<file path="config.mk">
export PLATFORM = asap7
export DESIGN_NAME = instruction_fetch_stage
export DESIGN_NICKNAME = d
export VERILOG_FILES = /design/src/rtl/instruction_fetch_stage.sv
export SDC_FILE = /design/constraint.sdc
export NUM_CORES = 1
export LEC_CHECK = 0
export BUFFER_PORTS_ARGS = -buffer_cell BUFx2_ASAP7_75t_R
export CORE_MARGIN = 2
export CORE_UTILIZATION = 45
export CORNER = WC
export CTS_BUF_LIST = BUFx4_ASAP7_75t_R BUFx8_ASAP7_75t_R
export DETAILED_ROUTE_END_ITERATION = 7
export PLACE_DENSITY = 0.71
export SLEW_MARGIN = 20
export SYNTH_ARGS = -nofsm -noshare
export SYNTH_HDL_FRONTEND = slang
export SYNTH_SLANG_ARGS = --single-unit
</file>
<file path="constraint.sdc">
# times in ps, capacitances in fF
create_clock -name CLK -period 780 [get_ports CLK]
set_input_delay 78 -clock CLK [delete_from_list [all_inputs] [get_ports CLK]]
set_output_delay 78 -clock CLK [all_outputs]
set_load 0.5 [all_outputs]
</file>
<file path="src/rtl/instruction_fetch_stage.sv">
// Purpose: RV32IM fetch stage; owns the PC, drives the instruction-memory read and registers {PC, instr, valid} into IF/ID.
// Latency: one cycle from read completion to IF/ID; a redirect costs one bubble with zero-wait memory.
// Backpressure: STALL freezes PC and IF/ID; IMEM_BUSYWAIT holds the address stable; FLUSH overrides STALL.
module instruction_fetch_stage #(
    parameter logic [31:0] RESET_PC  = 32'h0000_0000,
    parameter logic [31:0] NOP_INSTR = 32'h0000_0013
) (
    input  logic        CLK,
    input  logic        RESET_N,
    input  logic        STALL,
    input  logic        FLUSH,
    input  logic [31:0] BRANCH_TARGET,
    output logic [31:0] IMEM_ADDR,
    output logic        IMEM_READ,
    input  logic        IMEM_BUSYWAIT,
    input  logic [31:0] IMEM_INSTR,
    output logic [31:0] IFID_PC,
    output logic [31:0] IFID_INSTR,
    output logic        IFID_VALID
);

    typedef enum logic [1:0] {
        IDLE    = 2'd0,
        FETCH   = 2'd1,
        DISCARD = 2'd2
    } state_t;

    state_t      state, state_nx;
    logic [31:0] pc, pc_nx;
    logic [31:0] redir, redir_nx;
    logic [31:0] ifid_pc, ifid_pc_nx;
    logic [31:0] ifid_instr, ifid_instr_nx;
    logic        ifid_valid, ifid_valid_nx;
    logic        bubble;
    logic [31:0] tgt;

    // Redirect targets are always word aligned.
    assign tgt = BRANCH_TARGET & ~32'h0000_0003;

    always_comb begin
        state_nx      = state;
        pc_nx         = pc;
        redir_nx      = redir;
        ifid_pc_nx    = ifid_pc;
        ifid_instr_nx = ifid_instr;
        ifid_valid_nx = ifid_valid;
        bubble        = 1'b0;

        case (state)
            IDLE: begin
                state_nx = FETCH;
                if (FLUSH) begin
                    pc_nx  = tgt;
                    bubble = 1'b1;
                end
            end
            FETCH: begin
                if (FLUSH) begin
                    bubble = 1'b1;
                    if (!IMEM_BUSYWAIT) begin
                        pc_nx = tgt;
                    end else begin
                        // Read in flight belongs to the squashed path; park the target.
                        redir_nx = tgt;
                        state_nx = DISCARD;
                    end
                end else if (!IMEM_BUSYWAIT) begin
                    if (!STALL) begin
                        ifid_pc_nx    = pc;
                        ifid_instr_nx = IMEM_INSTR;
                        ifid_valid_nx = 1'b1;
                        pc_nx         = pc + 32'd4;
                    end
                end else if (!STALL) begin
                    bubble = 1'b1;
                end
            end
            DISCARD: begin
                if (FLUSH) begin
                    redir_nx = tgt;
                end
                if (!IMEM_BUSYWAIT) begin
                    pc_nx    = FLUSH ? tgt : redir;
                    state_nx = FETCH;
                end
                bubble = !(STALL && !FLUSH);
            end
            default: begin
                state_nx = IDLE;
            end
        endcase

        if (bubble) begin
            ifid_valid_nx = 1'b0;
            ifid_instr_nx = NOP_INSTR;
        end
    end

    always_ff @(posedge CLK or negedge RESET_N) begin
        if (!RESET_N) begin
            state      <= IDLE;
            pc         <= RESET_PC;
            redir      <= 32'h0;
            ifid_pc    <= 32'h0;
            ifid_instr <= NOP_INSTR;
            ifid_valid <= 1'b0;
        end else begin
            state      <= state_nx;
            pc         <= pc_nx;
            redir      <= redir_nx;
            ifid_pc    <= ifid_pc_nx;
            ifid_instr <= ifid_instr_nx;
            ifid_valid <= ifid_valid_nx;
        end
    end

    assign IMEM_ADDR  = pc;
    assign IMEM_READ  = (state != IDLE);
    assign IFID_PC    = ifid_pc;
    assign IFID_INSTR = ifid_instr;
    assign IFID_VALID = ifid_valid;

endmodule

</file>
* Word-level counts from Yosys, hierarchy flattened
Index checks and enable logic that the tools add are counted.
Widths: inputs -> output; s select.
** Cells by class
- Muxes and demuxes :: 30
- Eq/ne operators :: 11
- Bitwise logic cells :: 3
- Add/sub/neg operators :: 1
- Reduce and logical (&&, ||, !) cells :: 13
** Operators with widths (number)
- $mux 32 :: 14
- $pmux 32 s3 :: 1
- $pmux 32 s2 :: 1
- $add 32x3->32 const B :: 1
- $ne 2x2->1 const B :: 5
- $mux 1 :: 9
- $reduce_and 4->1 :: 2
- $mux 2 :: 3
- $ne 2x1->1 const B :: 3
- $pmux 2 s3 :: 1
- $reduce_and 3->1 :: 2
- $reduce_bool 2->1 :: 3
- $reduce_and 5->1 :: 1
- $ne 3x3->1 const B :: 1
- $not 1->1 :: 3
- $pmux 1 s3 :: 1
- $reduce_bool 3->1 :: 1
- $eq 2x1->1 const B :: 1
- $eq 2x2->1 const B :: 1
- $logic_not 1->1 :: 2
- $logic_not 2->1 :: 1
- $logic_and 1x1->1 :: 1
** Storage, ports and cells
- Register bits :: 131
- Word-level logic and storage cells :: 64
- Output and inout bits :: 98
- Bits of input ports :: 69

* Logic depth before layout (Yosys ltp)
Gate-level depths: netlist (run 1).
- Depth in word-level cells :: 6
- Mapped depth :: 8
- Gate-level depth less buffers :: 6

* Worst setup path before layout (run 1)
No wires, ideal clock.
- Path kind :: flip-flop to flip-flop
- Start point :: reg pc[5] (netlist: IMEM_ADDR[5])
- End point :: reg pc[23] (netlist: IMEM_ADDR[23])
- Clock period less this slack :: 523.4 ps
- Required time :: 739.7 ps
- Slack :: 256.6 ps
- Cell stages (with the launch flop) :: 8
- Path buffers :: 1
- Setup time :: 40.3 ps
- Arrival :: 483.1 ps
- Cells stage by stage :: DFFASRHQNx1 > OR5x1 > OR3x1 > OR2x2 > BUFx6f > OR4x1 > OA211x2 > OAI22x1
** On the way
- Cells in the longest elaborated chain, start to end :: 5
** Ends and longest elaborated chain
- from (decl) :: RTL line 29 : logic [31:0] pc, pc_nx;
- from (signal assigned) :: RTL line 109 : pc <= pc_nx;
- $add 32x3->32 :: RTL line 72 : pc_nx = pc + 32'd4;
- $mux 32 :: RTL line 68 : if (!STALL) begin
- $mux 32 :: RTL line 67 : end else if (!IMEM_BUSYWAIT) begin
- $mux 32 :: RTL line 58 : if (FLUSH) begin
- $pmux 32 s3 :: RTL line 49 : case (state)
Every way passes these cells. The select of a mux whose other input is x is not followed.
A chain may end at the register's enable or synchronous reset.

* Worst setup path in the final report (run 1)
- Start point :: reg state[0]
- End point :: reg pc[19] (netlist: IMEM_ADDR[19])
** On the way
- Cells in the longest elaborated chain, start to end :: 3
- Elaborated cells between the ends (all ways) :: 10
** Ends and longest elaborated chain
- from (decl) :: RTL line 28 : state_t state, state_nx;
- from (signal assigned) :: RTL line 108 : state <= state_nx;
- $eq 2x1->1 (tied with other cells) :: RTL line 49
- $ne 3x3->1 (no source line) (tied with other cells)
- $reduce_and 5->1 (no source line)
Several ways; a longest one is shown, not always the timed one.

==> key figures, run 1 <==
Outcome
  – Status: complete, no violations

Global routing
  – Grt ovf: 0
  – First-pass GRT wire length: 4030 um
  – Vias in the first global route: 7180
  – Total track usage: 8.52%
  – Largest net degree at the start of global routing: 94

Detailed routing
  – 1st-iter DRT viols: 213
  – Routed WL: 2680 um
  – Total iterations of the first detailed-routing run: 4
  – DRC: 0
  – Via/cell ratio: 6.89
  – Drt wl/cell: 2.22 um
  – DR vias: 8313
  – Detail Route Antenna Nets: 0

Die
  – Die Ht: 19.2 um
  – Row Count: 55
  – Die Area: 370 sq um
  – Initial Util: 46.3%
  – # IOs: 167
  – Area of the core: 225 sq um
  – Die Width: 19.2 um

Worst setup path
  – CP startpoint kind: register
  – Worst EP arrival: 703 ps
  – Crit Path Category: reg2reg
  – Crit. End Element: register
  – Reg2Reg Depth: 6
  – Critical R2R Launch: state[0]
  – CP required: 863 ps
  – Worst reg2reg setup slack: 160 ps
  – FF-to-FF End: IMEM_ADDR[19]
  – Crit-path max FO: 27

Hold path
  – Worst Hold Class: in2async

Synth
  – Synth Cell Area: 104 sq um
  – Syn_area_per_cell: 0.140 sq um
  – Synth warnings: 1
  – Sequential fraction of the synthesis area: 47.6%
  – Synth cell types: 30
  – Yosys reg bits: 131
  – Syn Inst Count: 748
  – Top_reg_cell synth: DFFASRHQNx1
  – Ys async rst share: 100%

Clocking
  – Worst-Skew Late Latency: 117 ps
  – Longest Clk Path Bufs: 2
  – PostCTS Resize Cnt: 0
  – Clk pin slew, worst setup/hold paths: 27 ps
  – TritonCTS buffer count: 17
  – Clock sinks: 131
  – CTS tree: done
  – Clk root buf: BUFx4
  – CTS H-tree lvls: 4

Finish
  – Nets: 1153
  – Layout filler cell count: 1206
  – Ant diodes: 0
  – Commonest cells after routing, fill and taps aside: BUFx2, DFFASRHQNx1, TIEHIx1
  – Area Growth Syn to Fin: 26.0%
  – Final Util: 58.4%
  – Share of cells above drive strength 1: 33.9%
  – Commonest non-fill, non-tap cell in the layout: BUFx2

Timing
  – RSZ-0062 raised after global routing: no
  – Final critical-path share of the clock period: 79.5%
  – Fin Clk Skew: 9.20 ps
  – Period minus WS final: 620 ps
  – Final setup violation count: 0
  – Slew Viols, Final: 0
  – Setup TNS: 0 ps
  – Fmax: 1610 MHz
  – Final hold vios: 0
  – Measured slew at the worst slew-check pin: 204 ps
  – Rel. slew slack: 36.3%

Power and ir drop
  – Pwr Total: 0.000546 W
  – Power Dens Cells: 4150 mW/mm^2
  – Pleak: 1180 nW
  – Worst IR Drop VDD: 1370 uV

Place
  – HPWL Detailed: 1940 um
  – GPL Wtd Cong: 0.572
  – # port buffers: 164

Job
  – # Max-Cap Violations: 0
worst max path at each step:
stage               slack (ps)          from            end  cells after the start
floorplan                  257  IMEM_ADDR[5]  IMEM_ADDR[23]                      7
global placement           176      state[0]  IMEM_ADDR[19]                      6
detailed placement         176      state[0]  IMEM_ADDR[19]                      6
CTS                        171      state[0]  IMEM_ADDR[19]                      6
global route               141      state[0]  IMEM_ADDR[19]                      6
finish                     160      state[0]  IMEM_ADDR[19]                      6
synth_stat cells, types with 11 or more instances:
library cell	instances	area share, %
OR4x1	17	1.7
AO22x1	46	5.8
AO32x1	23	2.6
AO221x1	11	1.5
OR3x1	24	2.0
AND3x1	13	1.1
AND2x2	14	1.2
AO21x1	65	5.4
OA21x2	54	5.3
DFFASRHQNx1	131	48
NAND2x1	57	4.8
OAI21x1	11	1.2
BUFx2	53	3.7
INVx1	128	5.4
NOR2x1	48	4.0
cell type report:
type / instances / area (sq um) / share of cell area (%)
multi-input cells: 434 / 45.1 / 34.3
flip-flops and latches: 131 / 49.7 / 37.7
inverters: 128 / 5.61 / 4.27
tie cells: 131 / 5.73 / 4.36
well taps: 110 / 3.21 / 2.44
clock buffers: 19 / 3.18 / 2.42
clock inverters: 12 / 1.02 / 0.776
repair buffers: 241 / 18.1 / 13.7
stage by stage:
| stage | hold WS [ps] | setup slack (ps) | std cells | instance area, sq um |
|---|---|---|---|---|
| after floorplan | 35.2 | 257 | 878 | 110 |
| after global placement | 88.6 | 176 | 1110 | 122 |
| after detailed placement | 88.5 | 176 | 1110 | 122 |
| after CTS | 9.53 | 171 | 1204 | 131 |
| after global routing | 5.48 | 141 | 1206 | 132 |
| final | 9.97 | 160 | 1206 | 132 |
cells by family after synthesis:
group                  share of synthesized area [%]
AO/OA/AOI/OAI                                   26.8
other                                         0.0419
flip-flops                                      47.6
buffers and inverters                           9.20
AND/OR/NAND/NOR                                 15.6
XOR/XNOR                                       0.782
critical path: stages (launching register included):
cell and delay [ps]:
DFFASRHQNx1 123, INVx1 104, BUFx2 89, OA31x2 137
AO221x1 72, AO21x1 28, OA21x2 31
routing by layer:
layer | wire [um] | vias to the layer above | share of wire (%) | GRT usage, %
M4 | 344 | 89 | 13 | 2.80
M6 | 0 | 0 | 0 | 0
M7 | 0 | - | 0 | 0
M1 | - | 3078 | - | -
M2 | 1020 | 4520 | 38 | 20.9
M5 | 89 | 0 | 3.3 | 2.22
M3 | 1220 | 626 | 46 | 16.0
flip-flops by register name, indices dropped and copies added (netlist names):
register / count
IFID_INSTR: 32
IFID_PC: 32
IFID_VALID: 1
IMEM_ADDR: 32
redir: 32
state: 2
repair_timing:
action	in CTS	in global routing
endpoints found under the hold margin	66	28
hold buffers	63	1
setup buffers	0	0
where the power goes:
part / internal, W / total, W / switching (W)
sequential: 0.000190 / 0.000230 / 0.0000397
clock: 0.0000671 / 0.000130 / 0.0000632
combinational: 0.0000995 / 0.000185 / 0.0000851
total: 0.000357 / 0.000546 / 0.000188
No activity file was read; power rests on OpenSTA's default activity.
==> run 2, diff against run 1 <==
--- a/config.mk
+++ b/config.mk
@@ -5,13 +5,14 @@
 export SDC_FILE = /design/constraint.sdc
 export NUM_CORES = 1
 export LEC_CHECK = 0
+export ABC_AREA = 1
 export BUFFER_PORTS_ARGS = -buffer_cell BUFx2_ASAP7_75t_R
 export CORE_MARGIN = 2
 export CORE_UTILIZATION = 45
 export CORNER = WC
 export CTS_BUF_LIST = BUFx4_ASAP7_75t_R BUFx8_ASAP7_75t_R
 export DETAILED_ROUTE_END_ITERATION = 7
-export PLACE_DENSITY = 0.71
+export PLACE_DENSITY = 0.73
 export SLEW_MARGIN = 20
 export SYNTH_ARGS = -nofsm -noshare
 export SYNTH_HDL_FRONTEND = slang
==> constraint.sdc (replaced) <==
# times in ps, capacitances in fF
create_clock -name CLK -period 500 [get_ports CLK]
set_input_delay 50 -clock CLK [delete_from_list [all_inputs] [get_ports CLK]]
set_output_delay 50 -clock CLK [all_outputs]
set_load 0.5 [all_outputs]
==> run 2 against run 1 <==
Compared with the run above: routed wire length is 8.9% higher; die area is 9.2% higher; non-clock buffer count is 77 higher; synthesized area is 12% higher; final area is 14% higher; sequential share of layout area is 4.5 points lower; clock-buffer cell count is 2 lower.
==> key figures, run 2 <==
Synth
  – Most common cell in the synthesized netlist: INVx1
  – Share of the synthesized area in the top cell type: 42.6%
  – Ys async rst share: 100%
  – Xor/xnor share of the synthesized area: 0.412%
  – Synth top area cells: DFFASRHQNx1, AO21x1, NOR2x1
  – Yosys reg bits: 131
  – Synth Cell Area: 117 sq um
  – Top_reg_cell synth: DFFASRHQNx1
  – Commonest cells in the netlist: INVx1, DFFASRHQNx1, AO21x1
  – Syn Inst Count: 881
  – Simple-gate share of the synthesized area: 20.1%
  – Yosys top cell by area: DFFASRHQNx1
  – Sequential fraction of the synthesis area: 42.6%
  – Largest family of logic cells by synthesized area: compound AO/OA/AOI/OAI gates
  – Adder-cell share of the synthesized area: 0%
  – Syn_area_per_cell: 0.132 sq um
  – Synth cell types: 32
  – Synth warnings: 1
  – Compound-Gate Fraction of Synth Area: 25.3%

Timing
  – Rel. slew slack: 27.8%
  – Slew Viols, Final: 0
  – RSZ-0062 raised after global routing: no
  – Period minus WS final: 486 ps
  – Final setup violation count: 0
  – Fin Clk Skew: 9.24 ps
  – Setup TNS: 0 ps
  – Final hold vios: 0
  – Measured slew at the worst slew-check pin: 231 ps
  – Setup ws final: 14.0 ps
  – Final critical-path share of the clock period: 97.2%
  – Fmax: 2060 MHz

Clocking
  – CTS tree: done
  – Longest Clk Path Bufs: 2
  – Clock sinks: 131
  – Clk pin slew, worst setup/hold paths: 29 ps
  – Clk root buf: BUFx4
  – Worst-Skew Late Latency: 119 ps
  – TritonCTS buffer count: 17
  – CTS H-tree lvls: 4

Power and ir drop
  – Power Dens Cells: 8670 mW/mm^2
  – Worst IR Drop VDD: 3000 uV
  – Pleak: 1390 nW

Detailed routing
  – DRC: 0
  – Detail Route Antenna Nets: 0
  – Drt wl/cell: 2.08 um
  – DR vias: 9271
  – Via/cell ratio: 6.61
  – 1st-iter DRT viols: 246
  – Total iterations of the first detailed-routing run: 3
  – Routed WL: 2920 um

Finish
  – Share of cells above drive strength 1: 36.0%
  – Nets: 1340
  – Area Growth Syn to Fin: 28.0%
  – Layout filler cell count: 1326
  – Commonest non-fill, non-tap cell in the layout: BUFx2
  – Area of the multi-input gates: 53.5 sq um
  – Ant diodes: 0
  – Commonest cells after routing, fill and taps aside: BUFx2, INVx1, DFFASRHQNx1, TIEHIx1, AO21x1
  – Sequential Area: 49.7 sq um

Place
  – HPWL Detailed: 2120 um
  – Setup WS pre-CTS: 8.42 ps
  – GPL Wtd Cong: 0.570
  – # port buffers: 164

Hold path
  – Worst Hold Class: in2reg
  – Hold depth: 4

Outcome
  – Status: complete, no violations

Worst setup path
  – Crit Path Category: reg2reg
  – Crit. End Element: register
  – Worst EP arrival: 571 ps
  – Worst reg2reg setup slack: 14 ps
  – Crit-path max FO: 30
  – Reg2Reg Depth: 8
  – CP required: 585 ps
  – CP startpoint kind: register

Die
  – Die Ht: 20.1 um
  – Initial Util: 45.7%
  – Row Count: 59
  – # IOs: 167
  – Die Width: 20.1 um
  – Area of the core: 255 sq um
  – Die Area: 404 sq um

Global routing
  – Grt ovf: 0
  – First-pass GRT wire length: 4560 um
  – Largest net degree at the start of global routing: 62
  – Total track usage: 8.62%
  – Vias in the first global route: 8255

Job
  – # Max-Cap Violations: 0
run 2: area by class of cell:
cell class | instances | area share [%]
Clock buffer | 17 | 1.94
Multi-Input combinational cell | 521 | 35.8
Tap cell | 118 | 2.30
Sequential cell | 131 | 33.2
Clock inverter | 15 | 2.47
Tie cell | 131 | 3.84
Timing Repair Buffer | 318 | 15.8
Inverter | 151 | 4.60
run 2: cell families after synthesis:
logic type,count (synthesis)
buf+inv,228
other cells,1
flops,131
xor+xnor,3
simple gates,258
compound gates,260
run 2: repair_timing:
item | CTS | global route
hold endpoints to repair | 155 | 2
setup endpoints to repair | 0 | 29
resized for setup | 0 | 0
hold buffers | 121 | 2
setup buffers | 0 | 7
run 2: report_power, final:
| group | internal (W) | switching, W | total, W |
|---|---|---|---|
| Combinational | 0.000286 | 0.000349 | 0.000636 |
| Clock | 0.000108 | 0.000122 | 0.000229 |
| Sequential | 0.000357 | 0.0000714 | 0.000429 |
| Total | 0.000750 | 0.000543 | 0.00129 |
run 2: worst paths after layout:
path	startpoint	to
worst max register to register	state[0]	IFID_INSTR[21]
worst max-delay path	state[0]	IFID_INSTR[21]
max in group asynchronous	RESET_N	IMEM_ADDR[22]
min in group asynchronous	RESET_N	IFID_PC[21]
worst min register to register	redir[1]	redir[1]
worst min-delay path	BRANCH_TARGET[31]	IMEM_ADDR[31]
run 2: critical path, stage by stage, from the launching register on:
cell	delay (ps)
DFFASRHQNx1	122
INVx2	38
NAND2x2	39
NAND2x1	31
INVx2	38
OA21x2	53
NAND2x2	23
INVx3	47
AO32x1	54
run 2: through the flow:
step           utilization [%]  total power [W]  instances  cell area, sq um  hold slack, ps
2_1_floorplan                -         0.000911       1011               122            7.16
3_3_place_gp              52.2          0.00104       1240               133            87.4
3_5_place_dp              52.2          0.00105       1240               133            87.3
4_1_cts                   58.2          0.00129       1393               149           0.280
5_1_grt                   58.5          0.00135       1402               149           0.593
6_report                  58.5          0.00129       1402               149            1.43
run 2: per-layer routing:
| layer | share of wire (%) | up-vias | wire (um) | GRT usage [%] |
|---|---|---|---|---|
| M1 | - | 3501 | - | - |
| M3 | 47 | 621 | 1370 | 16.4 |
| M2 | 40 | 5050 | 1160 | 21.4 |
| M4 | 9.9 | 99 | 288 | 2.02 |
| M5 | 3.5 | 0 | 102 | 2.36 |
| M6 | 0 | 0 | 0 | 0 |
| M7 | 0 | - | 0 | 0 |
==> run 3, diff against run 2 <==
--- a/config.mk
+++ b/config.mk
@@ -12,6 +12,7 @@
 export CORNER = WC
 export CTS_BUF_LIST = BUFx4_ASAP7_75t_R BUFx8_ASAP7_75t_R
 export DETAILED_ROUTE_END_ITERATION = 7
+export GPL_TIMING_DRIVEN = 0
 export PLACE_DENSITY = 0.73
 export SLEW_MARGIN = 20
 export SYNTH_ARGS = -nofsm -noshare
==> run 3 against run 2 <==
Compared with the run above: critical path depth decreased by 1; die area unchanged; final area increased by 0.60%; hold slack improved by 1.6 ps; via count decreased by 0.52%; flip-flop and latch count unchanged; clock skew decreased by 0.42 ps; sequential power about the same; critical endpoint is now IMEM_ADDR[11]; largest cell class unchanged; highest routed layer unchanged.
==> key figures, run 3 (synthesis gave the netlist of run 2 again) <==
Worst setup path
  – Crit Path Category: reg2reg
  – Crit. End Element: register
  – Slowest CP cell: DFFASRHQNx1
  – CP required: 579 ps
  – WP buf/inv: 0
  – CP peak stage delay: 124 ps
  – CP startpoint kind: register
  – CP cell instances: NOR2x2 -> NAND2x2 -> NOR2x1 -> NAND2x1 -> XOR2x2 -> AO21x1 -> AOI22x1
  – Crit-path max FO: 6
  – Worst EP arrival: 565 ps
  – Critical path's top delay family: simple AND/OR/NAND/NOR gates

Clocking
  – TritonCTS buffer count: 17
  – Clock sinks: 131
  – Clk root buf: BUFx4
  – Worst-Skew Late Latency: 117 ps
  – CTS tree: done
  – Clk pin slew, worst setup/hold paths: 28 ps
  – Longest Clk Path Bufs: 2
  – CTS H-tree lvls: 4

Finish
  – Final Util: 58.8%
  – Final Non-Filler Cells: 1416
  – Commonest cells after routing, fill and taps aside: BUFx2, INVx1, DFFASRHQNx1, TIEHIx1, AO21x1
  – Area Growth Syn to Fin: 28.8%
  – Nets: 1354
  – Share of cells above drive strength 1: 36.7%
  – Ant diodes: 0
  – Commonest non-fill, non-tap cell in the layout: BUFx2

Timing
  – Slew Viols, Final: 0
  – Setup TNS: 0 ps
  – Fin Clk Skew: 8.82 ps
  – Fmax: 2060 MHz
  – Period minus WS final: 486 ps
  – Rel. slew slack: 58.6%
  – RSZ-0062 raised after global routing: no
  – Final setup violation count: 0
  – Final hold vios: 0
  – Setup ws final: 13.8 ps
  – Measured slew at the worst slew-check pin: 132 ps
  – Final critical-path share of the clock period: 97.2%

Detailed routing
  – Routed WL: 2920 um
  – DRC: 0
  – Wl on M2: 1170 um
  – 1st-iter DRT viols: 142
  – M3 Wirelength: 1370 um
  – Total iterations of the first detailed-routing run: 4
  – Via/cell ratio: 6.51
  – Detail Route Antenna Nets: 0
  – Drt wl/cell: 2.06 um
  – Routed wl M4: 284 um
  – DR vias: 9223

Die
  – Initial Util: 45.7%
  – Die Width: 20.1 um
  – Die Area: 404 sq um
  – Area of the core: 255 sq um
  – Die Ht: 20.1 um
  – Row Count: 59
  – # IOs: 167

Global routing
  – Largest net degree at the start of global routing: 59
  – First-pass GRT wire length: 4520 um
  – Grt ovf: 0
  – Vias in the first global route: 8303
  – Total track usage: 8.56%

Outcome
  – Status: complete, no violations

Place
  – # port buffers: 163
  – Setup WS pre-CTS: -9.24 ps
  – HPWL Detailed: 2280 um
  – GPL Wtd Cong: 0.570
  – Placed cell count: 1294

Power and ir drop
  – Power Dens Cells: 8680 mW/mm^2
  – Worst IR Drop VDD: 3210 uV
  – Pleak: 1490 nW
  – Pwr Total: 0.00130 W

Job
  – # Max-Cap Violations: 0

Hold path
  – Worst Hold Class: in2reg
[run 3: where the power goes]
| part | switching [W] | internal (W) | leakage [nW] |
|---|---|---|---|
| Sequential | 0.0000711 | 0.000357 | 301 |
| Clock | 0.000110 | 0.000108 | 83.5 |
| Combinational | 0.000356 | 0.000300 | 1110 |
[run 3: stage by stage]
step / area (sq um) / hold slack (ps)
after floorplan: 122 / 7.16
after global placement: 138 / 85.8
after detailed placement: 139 / 57.3
after CTS: 150 / 0.160
after global routing: 150 / 0.460
final: 150 / 3.01
[run 3: worst register-to-register path, stage by stage, from the launching register on]
cell and delay, ps:
DFFASRHQNx1 124, NOR2x2 51, NAND2x2 47, NOR2x1 58, NAND2x1 60, XOR2x2 53
AO21x1 34, AOI22x1 22
[run 3: path summary, 6_finish.rpt]
kind,to,cells after the start,slack [ps],startpoint
worst max-delay path,IMEM_ADDR[11],7,14,IMEM_ADDR[2]
worst min-delay path,IMEM_ADDR[15],4,3,BRANCH_TARGET[15]
worst max register to register,IMEM_ADDR[11],7,14,IMEM_ADDR[2]
worst min register to register,redir[0],1,87,redir[0]
max in group asynchronous,IFID_INSTR[1],4,416,RESET_N
min in group asynchronous,redir[24],4,8,RESET_N
[run 3: per-layer routing]
layer  up-vias  track usage (%)  share of wire, %
M7           -                0                 0
M6           0                0                 0
M5           0             2.22               3.4
M4          88             2.05               9.7
M3         574             16.7                47
M2        5032             20.9                40
M1        3529                -                 -
[run 3: layout make-up]
class,instances,area [sq um]
plain buffers,77,6.65
clock buffers,18,3.08
clock inverters,14,1.90
fillers,1350,105
inverters,151,6.85
multi-input cells,521,53.5
flip-flops and latches,131,49.7
well taps,118,3.44
tie cells,131,5.73
repair buffers,255,19.4
[run 3: timing repair]
action / in CTS / in global routing
setup endpoints to repair: 17 / 54
gates cloned: 0 / 0
hold buffers: 85 / 1
setup buffers: 2 / 2
hold endpoints to repair: 224 / 1
gates resized for setup: 0 / 2
